==> src/rtl/calendar_digits.sv <==
// BCD calendar/clock: YY-MM-DD hh:mm:ss plus day-of-week, advanced by a prescaled tick strobe.
// Load has priority over tick; all digits and event pulses are registered.
module calendar_digits #(
  parameter int unsigned PRESCALE = 1,
  parameter int unsigned LEAP_EN  = 1,
  parameter int unsigned DOW_EN   = 1
) (
  input  logic       clk_i,
  input  logic       rst_i,
  input  logic       inc_i,
  input  logic       load_i,
  input  logic [3:0] year_h_load_i,
  input  logic [3:0] year_l_load_i,
  input  logic       month_h_load_i,
  input  logic [3:0] month_l_load_i,
  input  logic [1:0] day_h_load_i,
  input  logic [3:0] day_l_load_i,
  input  logic [1:0] hour_h_load_i,
  input  logic [3:0] hour_l_load_i,
  input  logic [2:0] minute_h_load_i,
  input  logic [3:0] minute_l_load_i,
  input  logic [2:0] second_h_load_i,
  input  logic [3:0] second_l_load_i,
  input  logic [2:0] dow_load_i,
  output logic [3:0] year_h_digit_o,
  output logic [3:0] year_l_digit_o,
  output logic       month_h_digit_o,
  output logic [3:0] month_l_digit_o,
  output logic [1:0] day_h_digit_o,
  output logic [3:0] day_l_digit_o,
  output logic [1:0] hour_h_digit_o,
  output logic [3:0] hour_l_digit_o,
  output logic [2:0] minute_h_digit_o,
  output logic [3:0] minute_l_digit_o,
  output logic [2:0] second_h_digit_o,
  output logic [3:0] second_l_digit_o,
  output logic [2:0] dow_o,
  output logic       second_o,
  output logic       minute_o,
  output logic       day_o
);

  localparam int unsigned PW = (PRESCALE > 1) ? $clog2(PRESCALE) : 1;
  localparam logic [PW-1:0] PTop = PW'(PRESCALE - 1);

  function automatic logic [7:0] bcd_val(input logic [3:0] h, input logic [3:0] l);
    return {4'd0, h} * 8'd10 + {4'd0, l};
  endfunction

  // Wrap on >= so out-of-range loaded fields recover on the next carry.
  function automatic logic at_max(input logic [3:0] h, input logic [3:0] l, input logic [7:0] maxv);
    return bcd_val(h, l) >= maxv;
  endfunction

  logic [3:0] year_h_q, year_h_d, year_l_q, year_l_d;
  logic       month_h_q, month_h_d;
  logic [3:0] month_l_q, month_l_d;
  logic [1:0] day_h_q, day_h_d, hour_h_q, hour_h_d;
  logic [3:0] day_l_q, day_l_d, hour_l_q, hour_l_d;
  logic [2:0] minute_h_q, minute_h_d, second_h_q, second_h_d;
  logic [3:0] minute_l_q, minute_l_d, second_l_q, second_l_d;
  logic [2:0] dow_q, dow_d;
  logic       sec_p_q, sec_p_d, min_p_q, min_p_d, day_p_q, day_p_d;
  logic [PW-1:0] presc_q, presc_d;

  logic       adv;
  logic       sec_wrap, min_wrap, hour_wrap, day_wrap, mon_wrap, year_wrap;
  logic [7:0] mval, yval, dim;

  always_comb begin
    adv       = inc_i & ~load_i & (presc_q == PTop);
    mval      = bcd_val(4'(month_h_q), month_l_q);
    yval      = bcd_val(year_h_q, year_l_q);
    case (mval)
      8'd2:                      dim = ((LEAP_EN != 0) && (yval[1:0] == 2'b00)) ? 8'd29 : 8'd28;
      8'd4, 8'd6, 8'd9, 8'd11:   dim = 8'd30;
      default:                   dim = 8'd31;
    endcase
    sec_wrap  = at_max(4'(second_h_q), second_l_q, 8'd59);
    min_wrap  = at_max(4'(minute_h_q), minute_l_q, 8'd59);
    hour_wrap = at_max(4'(hour_h_q), hour_l_q, 8'd23);
    day_wrap  = at_max(4'(day_h_q), day_l_q, dim);
    mon_wrap  = at_max(4'(month_h_q), month_l_q, 8'd12);
    year_wrap = at_max(year_h_q, year_l_q, 8'd99);
  end

  always_comb begin
    presc_d = presc_q;
    if (load_i) begin
      presc_d = '0;
    end else if (inc_i) begin
      presc_d = (presc_q == PTop) ? '0 : presc_q + PW'(1);
    end
  end

  always_comb begin
    year_h_d   = year_h_q;   year_l_d   = year_l_q;
    month_h_d  = month_h_q;  month_l_d  = month_l_q;
    day_h_d    = day_h_q;    day_l_d    = day_l_q;
    hour_h_d   = hour_h_q;   hour_l_d   = hour_l_q;
    minute_h_d = minute_h_q; minute_l_d = minute_l_q;
    second_h_d = second_h_q; second_l_d = second_l_q;
    dow_d      = dow_q;
    sec_p_d    = 1'b0;
    min_p_d    = 1'b0;
    day_p_d    = 1'b0;
    if (load_i) begin
      year_h_d   = year_h_load_i;   year_l_d   = year_l_load_i;
      month_h_d  = month_h_load_i;  month_l_d  = month_l_load_i;
      day_h_d    = day_h_load_i;    day_l_d    = day_l_load_i;
      hour_h_d   = hour_h_load_i;   hour_l_d   = hour_l_load_i;
      minute_h_d = minute_h_load_i; minute_l_d = minute_l_load_i;
      second_h_d = second_h_load_i; second_l_d = second_l_load_i;
      dow_d      = dow_load_i;
    end else if (adv) begin
      sec_p_d = 1'b1;
      if (!sec_wrap) begin
        if (second_l_q >= 4'd9) begin second_h_d = second_h_q + 3'd1; second_l_d = '0; end
        else second_l_d = second_l_q + 4'd1;
      end else begin
        second_h_d = '0; second_l_d = '0; min_p_d = 1'b1;
        if (!min_wrap) begin
          if (minute_l_q >= 4'd9) begin minute_h_d = minute_h_q + 3'd1; minute_l_d = '0; end
          else minute_l_d = minute_l_q + 4'd1;
        end else begin
          minute_h_d = '0; minute_l_d = '0;
          if (!hour_wrap) begin
            if (hour_l_q >= 4'd9) begin hour_h_d = hour_h_q + 2'd1; hour_l_d = '0; end
            else hour_l_d = hour_l_q + 4'd1;
          end else begin
            hour_h_d = '0; hour_l_d = '0; day_p_d = 1'b1;
            dow_d = (dow_q >= 3'd6) ? 3'd0 : dow_q + 3'd1;
            if (!day_wrap) begin
              if (day_l_q >= 4'd9) begin day_h_d = day_h_q + 2'd1; day_l_d = '0; end
              else day_l_d = day_l_q + 4'd1;
            end else begin
              day_h_d = '0; day_l_d = 4'd1;
              if (!mon_wrap) begin
                if (month_l_q >= 4'd9) begin month_h_d = 1'b1; month_l_d = '0; end
                else month_l_d = month_l_q + 4'd1;
              end else begin
                month_h_d = '0; month_l_d = 4'd1;
                if (year_wrap) begin
                  year_h_d = '0; year_l_d = '0;
                end else if (year_l_q >= 4'd9) begin
                  year_h_d = year_h_q + 4'd1; year_l_d = '0;
                end else begin
                  year_l_d = year_l_q + 4'd1;
                end
              end
            end
          end
        end
      end
    end
  end

  always_ff @(posedge clk_i or negedge rst_i) begin
    if (!rst_i) begin
      year_h_q   <= '0;   year_l_q   <= '0;
      month_h_q  <= '0;   month_l_q  <= 4'd1;
      day_h_q    <= '0;   day_l_q    <= 4'd1;
      hour_h_q   <= '0;   hour_l_q   <= '0;
      minute_h_q <= '0;   minute_l_q <= '0;
      second_h_q <= '0;   second_l_q <= '0;
      dow_q      <= 3'd6;
      sec_p_q    <= 1'b0; min_p_q    <= 1'b0; day_p_q <= 1'b0;
      presc_q    <= '0;
    end else begin
      year_h_q   <= year_h_d;   year_l_q   <= year_l_d;
      month_h_q  <= month_h_d;  month_l_q  <= month_l_d;
      day_h_q    <= day_h_d;    day_l_q    <= day_l_d;
      hour_h_q   <= hour_h_d;   hour_l_q   <= hour_l_d;
      minute_h_q <= minute_h_d; minute_l_q <= minute_l_d;
      second_h_q <= second_h_d; second_l_q <= second_l_d;
      dow_q      <= dow_d;
      sec_p_q    <= sec_p_d;    min_p_q    <= min_p_d;    day_p_q <= day_p_d;
      presc_q    <= presc_d;
    end
  end

  assign year_h_digit_o   = year_h_q;
  assign year_l_digit_o   = year_l_q;
  assign month_h_digit_o  = month_h_q;
  assign month_l_digit_o  = month_l_q;
  assign day_h_digit_o    = day_h_q;
  assign day_l_digit_o    = day_l_q;
  assign hour_h_digit_o   = hour_h_q;
  assign hour_l_digit_o   = hour_l_q;
  assign minute_h_digit_o = minute_h_q;
  assign minute_l_digit_o = minute_l_q;
  assign second_h_digit_o = second_h_q;
  assign second_l_digit_o = second_l_q;
  assign dow_o            = (DOW_EN != 0) ? dow_q : 3'd0;
  assign second_o         = sec_p_q;
  assign minute_o         = min_p_q;
  assign day_o            = day_p_q;

endmodule

==> config.mk <==
export PLATFORM = ihp-sg13g2
export DESIGN_NAME = calendar_digits
export DESIGN_NICKNAME = d
export VERILOG_FILES = /design/src/rtl/calendar_digits.sv
export SDC_FILE = /design/constraint.sdc
export NUM_CORES = 1
export LEC_CHECK = 0
export ABC_AREA = 1
export BUFFER_PORTS_ARGS = -buffer_cell sg13g2_buf_2
export CAP_MARGIN = 30
export CORE_MARGIN = 17
export CORE_UTILIZATION = 40
export DETAILED_ROUTE_END_ITERATION = 12
export HOLD_SLACK_MARGIN = 0.03
export PLACE_DENSITY = 0.63
export SLEW_MARGIN = 20
export SYNTH_ARGS = -nofsm -noshare
export SYNTH_HDL_FRONTEND = slang
export SYNTH_SLANG_ARGS = --single-unit
==> constraint.sdc <==
create_clock -name clk_i -period 2.92 [get_ports clk_i]
set_input_delay 0.438 -clock clk_i [delete_from_list [all_inputs] [get_ports clk_i]]
set_output_delay 0.438 -clock clk_i [all_outputs]
set_load 0.02 [all_outputs]
== Word-level counts from Yosys, hierarchy flattened ==
Cells that the tools add are included.

* Output and inout bits: 45
* Bits in registers: 46
* Logic and storage cells: 189

* Order comparisons: 13
* $add $sub $neg: 19
* Bitwise operators: 4
* Mux-type cells: 99
* Eq/ne operators: 5
* Multipliers: 6
* Reduce and logical (&&, ||, !) cells: 26

{| class="wikitable"
|+ Operators with widths
! operator !! number
|-
| 4-bit 2-to-1 mux || 48
|-
| 3-bit 2-to-1 mux || 15
|-
| 4-bit by 1-bit adder with 4-bit output (second input constant) || 7
|-
| 2-bit 2-to-1 mux || 13
|-
| 4-bit greater-or-equal comparator (second input constant) || 6
|-
| 1-bit 2-to-1 mux || 22
|-
| 3-bit nonzero test || 6
|-
| 7-bit by 4-bit adder with 8-bit output || 2
|-
| 8-bit by 6-bit greater-or-equal comparator with 1-bit output (second input constant) || 2
|-
| 6-bit by 4-bit adder with 7-bit output || 2
|-
| 2-bit nonzero test || 7
|-
| 6-bit by 3-bit == test with 1-bit output (second input constant) || 2
|-
| 6-bit by 4-bit == test with 1-bit output (second input constant) || 2
|-
| 3-bit by 3-bit multiplier with 6-bit output (second input constant) || 2
|-
| 6-bit AND reduction || 2
|-
| 2-bit by 3-bit multiplier with 5-bit output (second input constant) || 2
|-
| 5-bit AND reduction || 2
|-
| 3-bit by 1-bit adder with 3-bit output (second input constant) || 3
|-
| 8-bit by 4-bit adder with 8-bit output || 1
|-
| 8-bit by 2-bit == test with 1-bit output (second input constant) || 1
|-
| 7-bit by 8-bit greater-or-equal comparator with 1-bit output || 1
|-
| 8-bit by 7-bit greater-or-equal comparator with 1-bit output (second input constant) || 1
|-
| 4-bit AND reduction || 2
|-
| 7-bit by 5-bit greater-or-equal comparator with 1-bit output (second input constant) || 1
|-
| other kinds (15) || 20
|}

== Logic depth before layout (Yosys ltp) ==
Gate-level depths: netlist (run 1).

* Word-level depth: 12
* Gate-level depth with buffers: 14

== Worst setup path after synthesis (run 1) ==
No wires, ideal clock.

* Path kind: input -> register
* Start point: in inc_i
* End point: reg month_h_q, in the netlist month_h_digit_o
* Library setup time: 0.127 ns
* Stages on the path: 8
* Arrival: 1.222 ns
* Required time: 2.793 ns
* Path slack: 1.571 ns
* Cell sequence: nor2b_1 -> nand3_1 -> o21ai_1 -> buf_2 -> nand2_2 -> nor2_2 -> nand2b_1 -> o21ai_1

* Word-level cells in the longest chain between the ends: 4

{| class="wikitable"
|+ Ends and longest elaborated chain
! element !! line !! source
|-
| start: declaration || 10 || <nowiki>input logic inc_i,</nowiki>
|-
| 1-bit AND (2 in series) || 71 || <nowiki>adv = inc_i & ~load_i & (presc_q == PTop);</nowiki>
|-
| 2-bit nonzero test (no line) || - ||
|-
| 6-bit AND reduction (no line) || - ||
|-
| end signal: assignment || 171 || <nowiki>month_h_q <= month_h_d; month_l_q <= month_l_d;</nowiki>
|-
| end: declaration || 56 || <nowiki>logic month_h_q, month_h_d;</nowiki>
|}

No other way between the ends.
A chain may end at the register's enable or synchronous reset.

== Final worst setup path (run 1) ==
* Start point: in load_i
* End point: reg second_h_q[1], in the netlist second_h_digit_o[1]

* Word-level cells in the longest chain between the ends: 5
* Elaborated cells between the ends (all ways): 7
* Those cells by class: 1 x mux; 3 x bitwise; 3 x reduce/logical

{| class="wikitable"
|+ Ends and longest elaborated chain
! element !! line !! source
|-
| start: declaration || 11 || <nowiki>input logic load_i,</nowiki>
|-
| 1-bit NOT || 71 ||
|-
| 1-bit AND (2 in series) || 71 ||
|-
| 2-bit nonzero test (no line) || - ||
|-
| 2-bit AND reduction (no line) || - ||
|-
| end signal: assignment || 175 || <nowiki>second_h_q <= second_h_d; second_l_q <= second_l_d;</nowiki>
|-
| end: declaration || 60 || <nowiki>logic [2:0] minute_h_q, minute_h_d, second_h_q, second_h_d;</nowiki>
|}

Several ways; a longest one is shown, not always the timed one.

==> results_dict.tcl, run 1 <==
set metrics [dict create \
    status "completed" \
    relSlewSlack_pct 83.2 \
    cts_buffers 9 \
    first_pass_iters 4 \
    die_height_um 147 \
    taps 0 \
    drc 0 \
    cts_resized 0 \
    io_pins 91 \
    cts_setup_buffers 0 \
    clock-sinks 45 \
    dpl_cell_area_um2 5920 \
    finalSetupViolCount 0 \
    cts_tree "built" \
    wirelength_um 11200 \
    power_density_nw_per_um2 425 \
    instances_no_fill 482 \
    final_nets 527 \
    hpwlAfterDp_um 9130 \
    cts_root_buf "buf_4" \
    crit_path_max_fanout 8 \
    slew_viol_final 0 \
    place.port_buffers 90 \
    grt_overflow 0 \
    hold_buffers 0 \
    start_kind "input port" \
    ir_drop_mv 9.44 \
    dp.cells 470 \
    synth_common_cells "88 x nand2_1, 45 x dfrbpq_1, 36 x inv_1, 36 x o21ai_1, 32 x a22oi_1" \
    required_ps 3010 \
    rsz0062_at_grt "false" \
    wl_per_cell_um 23.2 \
    path_clk_slew_ps 50 \
    die_area_um2 21500 \
    finalInstanceArea_um2 6070 \
    htreeDepth 3 \
    grt_antenna_before_repair 0 \
    fmax_mhz 591 \
    start_util_pct 41.3 \
    path_class "in -> reg" \
    fin_util_pct 49.5 \
    netlist-cell-type-count 27 \
    grt_pass1_vias 2835 \
    yosysWarnings 1 \
    clockBufferDepth 2 \
    skew_ps 5.20 \
    drv_cap 0 \
    metal3_length_um 5110 \
    fill_cells 780 \
    syn2layout_area_growth_pct 19.8 \
    startpoint "load_i" \
    vias 2767 \
    grt_first_pass_wirelength_um 17900 \
    clk-insertion-delay-late_ps 220 \
    tightest_slew_ps 422 \
    min_path_type "reg -> reg" \
    drt_iter0_drc 134 \
    ys.flop_type "dfrbpq_1" \
    period_minus_slack_ps 1690 \
    final_antenna_net_count 0 \
    n_antenna_cell 0 \
    rr_startpoint "second_l_digit_o[0]" \
    coreArea_um2 12300 \
    synthMostInstantiatedCell "nand2_1" \
    die_x_um 147 \
    crit_arrival_ps 1780 \
    r2r_setup_slack_ps 1300 \
    metal2_length_um 5840 \
    p_leak_uw 0.407 \
    drive_gt1_share_pct 23.9 \
    tns_ps 0 \
    grtUsageTotal_pct 7.24 \
    yosysTopAreaCellShare_pct 43.5 \
    drv_fanout 0 \
    power_uw 2580 \
    synthCells 372 \
    viasPerCell 5.74 \
    hold_violations 0 \
    top_layer "Metal4" \
    avgSynthCellArea_um2 13.6 \
    metal4WireLength_um 231 \
    grt_max_degree 9 \
    num_rows 29 \
    finalCritPeriodShare_pct 58.0 \
    end_kind "register" \
    hp-start "year_l_digit_o[3]" \
    ys_seq_area_share_pct 43.5 \
    gp_congestion 0.522 \
    synthTopCellsByArea "dfrbpq_1 43%, nand2_1 13%, a22oi_1 6.8%" \
    syn_nets 418 \
    synth_top_cell_by_area "dfrbpq_1" \
    ys_seq_elements 45 \
    synthesis.area_um2 5070 \
]
-- report_power, final --
part	switching [uW]	total, uW	internal, uW
Combinational	597	1010	410
Sequential	187	1320	1130
Clock	134	251	116
-- area by class of cell --
cell class / count / area, um^2 / area share [%]
clock inverter: 3 / 16.3 / 0.269
timing repair buffer: 106 / 933 / 15.4
clock buffer: 9 / 131 / 2.15
sequential: 45 / 2200 / 36.3
multi-input combinational: 279 / 2560 / 42.1
inverter: 40 / 229 / 3.77
-- critical path: stages --
cell and delay [ps]:
buf_2 90, buf_1 130, buf_1 190, buf_1 170, buf_1 180, nor2_1 140, nor2_1 290, nand2_1 120
o21ai_1 50
-- metrics by stage --
| step | worst slack, ps | hold WS, ps |
|---|---|---|
| after floorplan | 1570 | 332 |
| after global placement | 1050 | 292 |
| after detailed placement | 1010 | 295 |
| after CTS | 1250 | 307 |
| after global routing | 1070 | 335 |
| final | 1230 | 303 |
-- final timing paths --
path                            depth (start not counted)             endpoint
min in group asynchronous                               1    year_l_digit_o[3]
worst max-delay path                                    9  second_h_digit_o[1]
worst min-delay path                                    2    year_l_digit_o[3]
max in group asynchronous                               4  minute_h_digit_o[1]
worst min register to register                          2    year_l_digit_o[3]
worst max register to register                          9    year_h_digit_o[0]
-- metal layers --
metal | global-route usage, % | vias to the layer above
Metal1 | - | 1498
Metal2 | 18.1 | 1220
Metal4 | 0.0429 | 0
Metal3 | 11.6 | 49
Metal5 | 0 | -
-- cell families after synthesis --
family / share of synthesized area, %
and+or+nand+nor: 25.7
AOI/OAI and AO/OA: 18.1
buffers and inverters: 6.05
DFF: 43.5
xor gates and xnor gates: 6.59
-- sequential cells by signal, indices dropped and copies added, names as in the netlist --
register	count
year_h_digit_o	4
hour_l_digit_o	4
minute_h_digit_o	3
second_l_digit_o	4
dow_o	3
day_o	1
second_o	1
year_l_digit_o	4
day_l_digit_o	4
month_l_digit_o	4
month_h_digit_o	1
second_h_digit_o	3
hour_h_digit_o	2
minute_o	1
day_h_digit_o	2
minute_l_digit_o	4
-- layout by cell type, fill, tap and decap left out --
| master | netlist | final |
|---|---|---|
| a21o_1 | 1 | 1 |
| a21oi_1 | 24 | 24 |
| a21oi_2 | 1 | 1 |
| a22oi_1 | 32 | 32 |
| and2_1 | 2 | 2 |
| buf_1 | 5 | 16 |
| buf_2 | 2 | 90 |
| buf_4 | 0 | 9 |
| dfrbpq_1 | 45 | 45 |
| inv_1 | 36 | 39 |
| inv_2 | 3 | 3 |
| inv_4 | 1 | 1 |
| nand2_1 | 88 | 88 |
| nand2_2 | 5 | 5 |
| nand2b_1 | 8 | 8 |
| nand2b_2 | 1 | 1 |
| nand3_1 | 16 | 16 |
| nand3b_1 | 1 | 1 |
| nand4_1 | 6 | 6 |
| nor2_1 | 24 | 24 |
| nor2_2 | 5 | 5 |
| nor2b_1 | 4 | 4 |
| nor3_1 | 1 | 1 |
| o21ai_1 | 36 | 36 |
| or2_1 | 1 | 1 |
| xnor2_1 | 20 | 20 |
| xor2_1 | 3 | 3 |
No activity file was read; power rests on OpenSTA's default activity.
==> run 2, diff against run 1 <==
--- a/config.mk
+++ b/config.mk
@@ -5,14 +5,14 @@
 export SDC_FILE = /design/constraint.sdc
 export NUM_CORES = 1
 export LEC_CHECK = 0
-export ABC_AREA = 1
+export ABC_AREA = 0
 export BUFFER_PORTS_ARGS = -buffer_cell sg13g2_buf_2
 export CAP_MARGIN = 30
 export CORE_MARGIN = 17
 export CORE_UTILIZATION = 40
 export DETAILED_ROUTE_END_ITERATION = 12
 export HOLD_SLACK_MARGIN = 0.03
-export PLACE_DENSITY = 0.63
+export PLACE_DENSITY = 0.65
 export SLEW_MARGIN = 20
 export SYNTH_ARGS = -nofsm -noshare
 export SYNTH_HDL_FRONTEND = slang
==> constraint.sdc (replaced) <==
create_clock -name clk_i -period 1.41 [get_ports clk_i]
set_input_delay 0.2115 -clock clk_i [delete_from_list [all_inputs] [get_ports clk_i]]
set_output_delay 0.2115 -clock clk_i [all_outputs]
set_load 0.02 [all_outputs]
==> results_dict.tcl, run 2 <==
set metrics [dict create \
    synthCells 388 \
    drive_gt1_share_pct 24.9 \
    avgSynthCellArea_um2 14.0 \
    ir_drop_mv 11.9 \
    vias 3370 \
    slew_viol_final 0 \
    grt_antenna_before_repair 0 \
    num_rows 30 \
    clockBufferDepth 2 \
    die_height_um 151 \
    yosysWarnings 1 \
    relSlewSlack_pct 87.2 \
    viasPerCell 5.91 \
    final_antenna_net_count 0 \
    tns_ps -23.9 \
    netlist-cell-type-count 36 \
    cts_root_buf "buf_4" \
    required_ps 1510 \
    metal3_length_um 5950 \
    ys_seq_area_share_pct 40.5 \
    grt_max_degree 9 \
    period_minus_slack_ps 1420 \
    multi_input_area_um2 2900 \
    p_int_uw 2780 \
    drc 0 \
    fill_cells 812 \
    tightest_slew_ps 322 \
    wirelength_um 13500 \
    yosysTopAreaCellShare_pct 40.5 \
    ys_seq_elements 45 \
    crit_path_max_fanout 7 \
    die_area_um2 22700 \
    place_ws_ps -24.2 \
    fmax_mhz 705 \
    mostFrequentLayoutCells "98 x buf_2, 86 x buf_1, 44 x o21ai_1" \
    first_pass_iters 4 \
    drv_fanout 0 \
    wl_per_cell_um 23.6 \
    skew_ps 3.02 \
    cts_buffers 9 \
    synthMostInstantiatedCell "dfrbpq_1" \
    switchingPower_uw 1180 \
    rsz0062_at_grt "true" \
    gp_congestion 0.517 \
    pwr-share-seq_pct 54.3 \
    crit_arrival_ps 1520 \
    syn2layout_area_growth_pct 29.0 \
    place.port_buffers 90 \
    final_common_cell "buf_2" \
    grtUsageTotal_pct 7.80 \
    metal2_length_um 7000 \
    power_density_nw_per_um2 563 \
    clock-sinks 45 \
    grt_overflow 0 \
    clkPwrFrac_pct 13.3 \
    synthTopCellsByArea "dfrbpq_1 40%, o21ai_1 7.3%, a21oi_1 5.7%" \
    synthesis.area_um2 5450 \
    path_class "reg -> reg" \
    hpwlAfterDp_um 10800 \
    whs_ps 129 \
    final_nets 615 \
    finalSetupViolCount 4 \
    synth_common_cells "45 x dfrbpq_1, 44 x o21ai_1, 36 x nand2_1" \
    drt_iter0_drc 219 \
    crit_slowest_cell "or4_1" \
    start_kind "register" \
    p_leak_uw 0.411 \
    ys.flop_type "dfrbpq_1" \
    worst_path_largest_cell_delay_ps 220 \
    layout_setup_ws_ps -9.43 \
    coreArea_um2 13200 \
    violations "setup timing" \
    drv_cap 0 \
    clk-insertion-delay-late_ps 220 \
    end_kind "register" \
    io_pins 91 \
    combPwrFrac_pct 32.4 \
    fin_util_pct 53.4 \
    n_antenna_cell 0 \
    grt_pass1_vias 3385 \
    die_x_um 151 \
    synth_top_cell_by_area "dfrbpq_1" \
    htreeDepth 3 \
    crit_chain "buf_2 -> and4_1 -> a21oi_2 -> or4_1 -> a21oi_2 -> buf_2 -> a21oi_1 -> o21ai_1" \
    min_path_type "in -> reg" \
    hold_buffers 0 \
    grt_first_pass_wirelength_um 20500 \
    swShare_pct 29.8 \
    power_uw 3960 \
    metal4WireLength_um 446 \
    taps 0 \
    finalCritPeriodShare_pct 101 \
    syn_nets 434 \
    path_clk_slew_ps 50 \
    hold_violations 0 \
    cts_tree "built" \
    regArea_um2 2230 \
    status "finished, violations left" \
    start_util_pct 41.4 \
]
==> run 2: cell types whose count changed in the layout (fill, tap and decap cells not counted), sizes merged, moves of 11 or more <==
cell	delta
buf	+81
nand2	-56
a221oi	+11
a21oi	+11
xnor2	-18
nor3	+17
==> run 2: path summary, 6_finish.rpt <==
| kind | start | endpoint | depth (start not counted) | slack [ps] |
|---|---|---|---|---|
| max in group asynchronous | rst_i | year_l_digit_o[1] | 3 | 770 |
| worst max register to register | month_l_digit_o[0] | month_h_digit_o | 8 | -9 |
| min in group asynchronous | rst_i | year_h_digit_o[0] | 1 | 220 |
| worst min register to register | hour_h_digit_o[1] | hour_h_digit_o[1] | 2 | 350 |
| worst min-delay path | day_l_load_i[0] | day_l_digit_o[0] | 2 | 130 |
| worst max-delay path | month_l_digit_o[0] | month_h_digit_o | 8 | -9 |
==> run 2: area by class of cell <==
cell class              instances  area share, %
clock inverters                 3          0.232
clock buffers                   9           1.86
flip-flops and latches         45           31.7
repair buffers                187           22.3
multi-input cells             292           41.3
inverters                      34           2.68
==> run 2: cells by family after synthesis <==
kind of cell / count (synthesis) / share of synthesized area, %
AND/OR/NAND/NOR: 159 / 26.2
flip-flops: 45 / 40.5
buffers and inverters: 51 / 7.06
multiplexers: 6 / 2.03
XOR/XNOR: 5 / 1.33
AO/OA/AOI/OAI: 122 / 22.9
==> run 2: stage by stage <==
stage / instance area (um^2) / cells
finish: 7030 / 570
global placement: 6700 / 545
CTS: 6860 / 558
global route: 7030 / 570
detailed placement: 6700 / 545
floorplan: 5450 / 388
==> run 2: power groups by stage <==
stage	Combinational [uW]	Clock [uW]	Sequential, uW
floorplan	574	0	2310
global placement	1230	0	2140
detailed placement	1250	0	2150
CTS	1250	544	2130
global route	1420	596	2170
finish	1280	526	2150
==> run 2: timing repair <==
item | in CTS | in global routing
setup buffers | 1 | 12
pin swaps | 1 | 19
gates resized for setup | 0 | 29
setup endpoints to repair | 3 | 24
==> run 2: per-layer routing <==
metal | vias to the layer above | share of wire (%) | track usage (%)
Metal1 | 1772 | - | -
Metal2 | 1505 | 52 | 19.2
Metal3 | 89 | 44 | 12.7
Metal4 | 4 | 3.3 | 0
Metal5 | - | 0.50 | 0
==> run 2: critical path, delay by kind of cell (launching register included) <==
kind,cells,cell delay (ps)
compound gates,4,430
simple gates,2,420
buf+inv,2,220
flops,1,210
==> run 3, diff against run 2 <==
--- a/config.mk
+++ b/config.mk
@@ -12,7 +12,7 @@
 export CORE_UTILIZATION = 40
 export DETAILED_ROUTE_END_ITERATION = 12
 export HOLD_SLACK_MARGIN = 0.03
-export PLACE_DENSITY = 0.65
+export PLACE_DENSITY = 0.66
 export SLEW_MARGIN = 20
 export SYNTH_ARGS = -nofsm -noshare
 export SYNTH_HDL_FRONTEND = slang
==> results_dict.tcl, run 3 (synthesis results as in run 2) <==
set metrics [dict create \
    layout_setup_ws_ps -51.8 \
    mostFrequentLayoutCells "101 x buf_2, 73 x buf_1, 44 x o21ai_1" \
    wl_per_cell_um 23.5 \
    worst_path_largest_cell_delay_ps 250 \
    instances_no_fill 562 \
    grt_overflow 0 \
    grt_first_pass_wirelength_um 20300 \
    grt_max_degree 9 \
    cts_buffers 9 \
    drv_fanout 0 \
    endpoint "month_l_digit_o[3]" \
    drive_gt1_share_pct 25.6 \
    p_leak_uw 0.416 \
    clock-sinks 45 \
    min_path_type "in -> reg" \
    dp.cells 534 \
    metal2_length_um 6950 \
    skew_ps 3.82 \
    taps 0 \
    cts_tree "built" \
    clockBufferDepth 2 \
    finalSetupViolCount 8 \
    timing.critical_path.mode_cell "a21oi_2" \
    slew_viol_final 0 \
    cts_root_buf "buf_4" \
    wirelength_um 13200 \
    power_density_nw_per_um2 563 \
    final_common_cell "buf_2" \
    hold_path_depth 2 \
    drt_iter0_drc 212 \
    vias 3347 \
    startpoint "month_l_digit_o[2]" \
    metal3_length_um 5940 \
    fmax_mhz 684 \
    first_pass_iters 4 \
    gp_congestion 0.540 \
    grtUsageTotal_pct 7.80 \
    coreArea_um2 13200 \
    finalCritPeriodShare_pct 104 \
    rsz0062_at_grt "true" \
    path_clk_slew_ps 50 \
    tightest_slew_ps 253 \
    crit_chain "buf_8 -> nor2_2 -> and4_1 -> a21oi_2 -> or4_1 -> a21oi_2 -> buf_1 -> mux2_2 -> a22oi_1" \
    place_ws_ps -24.8 \
    required_ps 1510 \
    period_minus_slack_ps 1460 \
    viasPerCell 5.96 \
    grt_antenna_before_repair 0 \
    crit_arrival_ps 1570 \
    drc 0 \
    die_area_um2 22700 \
    end_kind "register" \
    violations "setup timing" \
    ir_drop_mv 10.0 \
    hpwlAfterDp_um 10500 \
    drv_cap 0 \
    relSlewSlack_pct 89.9 \
    crit_path_max_fanout 4 \
    clk-insertion-delay-late_ps 230 \
    n_antenna_cell 0 \
    syn2layout_area_growth_pct 28.7 \
    htreeDepth 3 \
    grt_pass1_vias 3343 \
    path_class "reg -> reg" \
    status "finished, violations left" \
    start_util_pct 41.4 \
    r2r_setup_slack_ps -50 \
    place.port_buffers 90 \
    io_pins 91 \
    final_antenna_net_count 0 \
    ff2ff_path_depth 9 \
    rr_startpoint "month_l_digit_o[2]" \
    metal4WireLength_um 339 \
    start_kind "register" \
    final_nets 607 \
    die_x_um 151 \
    rr_endpoint "month_l_digit_o[3]" \
    num_rows 30 \
    crit_slowest_cell "or4_1" \
    hold_violations 0 \
    die_height_um 151 \
]
run 3: layout make-up:
| cell class | instances | area, um^2 |
|---|---|---|
| Clock buffer | 9 | 131 |
| Sequential cell | 45 | 2220 |
| Multi-Input combinational cell | 292 | 2910 |
| Inverter | 34 | 187 |
| Clock inverter | 3 | 16.3 |
| Timing Repair Buffer | 179 | 1550 |
| Fill cell | 791 | 6160 |
run 3: routing by layer:
metal	share of wire (%)	track usage (%)	up-vias
Metal3	45	12.9	81
Metal1	-	-	1756
Metal2	53	18.9	1510
Metal4	2.6	0	0
Metal5	0	0	-
run 3: worst min path at each step:
stage / endpoint / startpoint / slack (ps)
floorplan: dow_o[1] / dow_load_i[1] / 290
global placement: year_l_digit_o[3] / year_l_digit_o[3] / 330
detailed placement: hour_l_digit_o[0] / hour_l_digit_o[0] / 330
CTS: dow_o[1] / dow_load_i[1] / 110
global route: dow_o[1] / dow_load_i[1] / 100
finish: dow_o[1] / dow_load_i[1] / 120
run 3: critical path: cells and delay by family, from the launching register on:
kind / cells / cell delay [ps]
AND/OR/NAND/NOR: 3 / 480
multiplexers: 1 / 180
flip-flops: 1 / 210
AO/OA/AOI/OAI: 3 / 290
buffers and inverters: 2 / 200
run 3: what timing repair did:
item / CTS / global route
hold buffers: 0 / 0
resized for setup: 3 / 26
hold endpoints to repair: 0 / 0
pin swaps: 5 / 18
setup endpoints to repair: 8 / 21
setup buffers: 0 / 16
run 3: through the flow:
step           total power [uW]  area (um^2)  util (%)  hold slack [ps]  TNS (ps)
2_1_floorplan              2880         5450         -              285         0
3_3_place_gp               3360         6620      50.2              330         0
3_5_place_dp               3380         6620      50.2              335     -74.2
4_1_cts                    3920         6770      51.4              106         0
5_1_grt                    4160         7010      53.2             95.5     -1320
6_report                   3950         7010      53.2              117      -191
run 3: where the power goes:
group | total, uW | internal (uW) | switching (uW)
Combinational | 1260 | 519 | 745
Sequential | 2150 | 2010 | 137
Clock | 537 | 241 | 296
Total | 3950 | 2770 | 1180
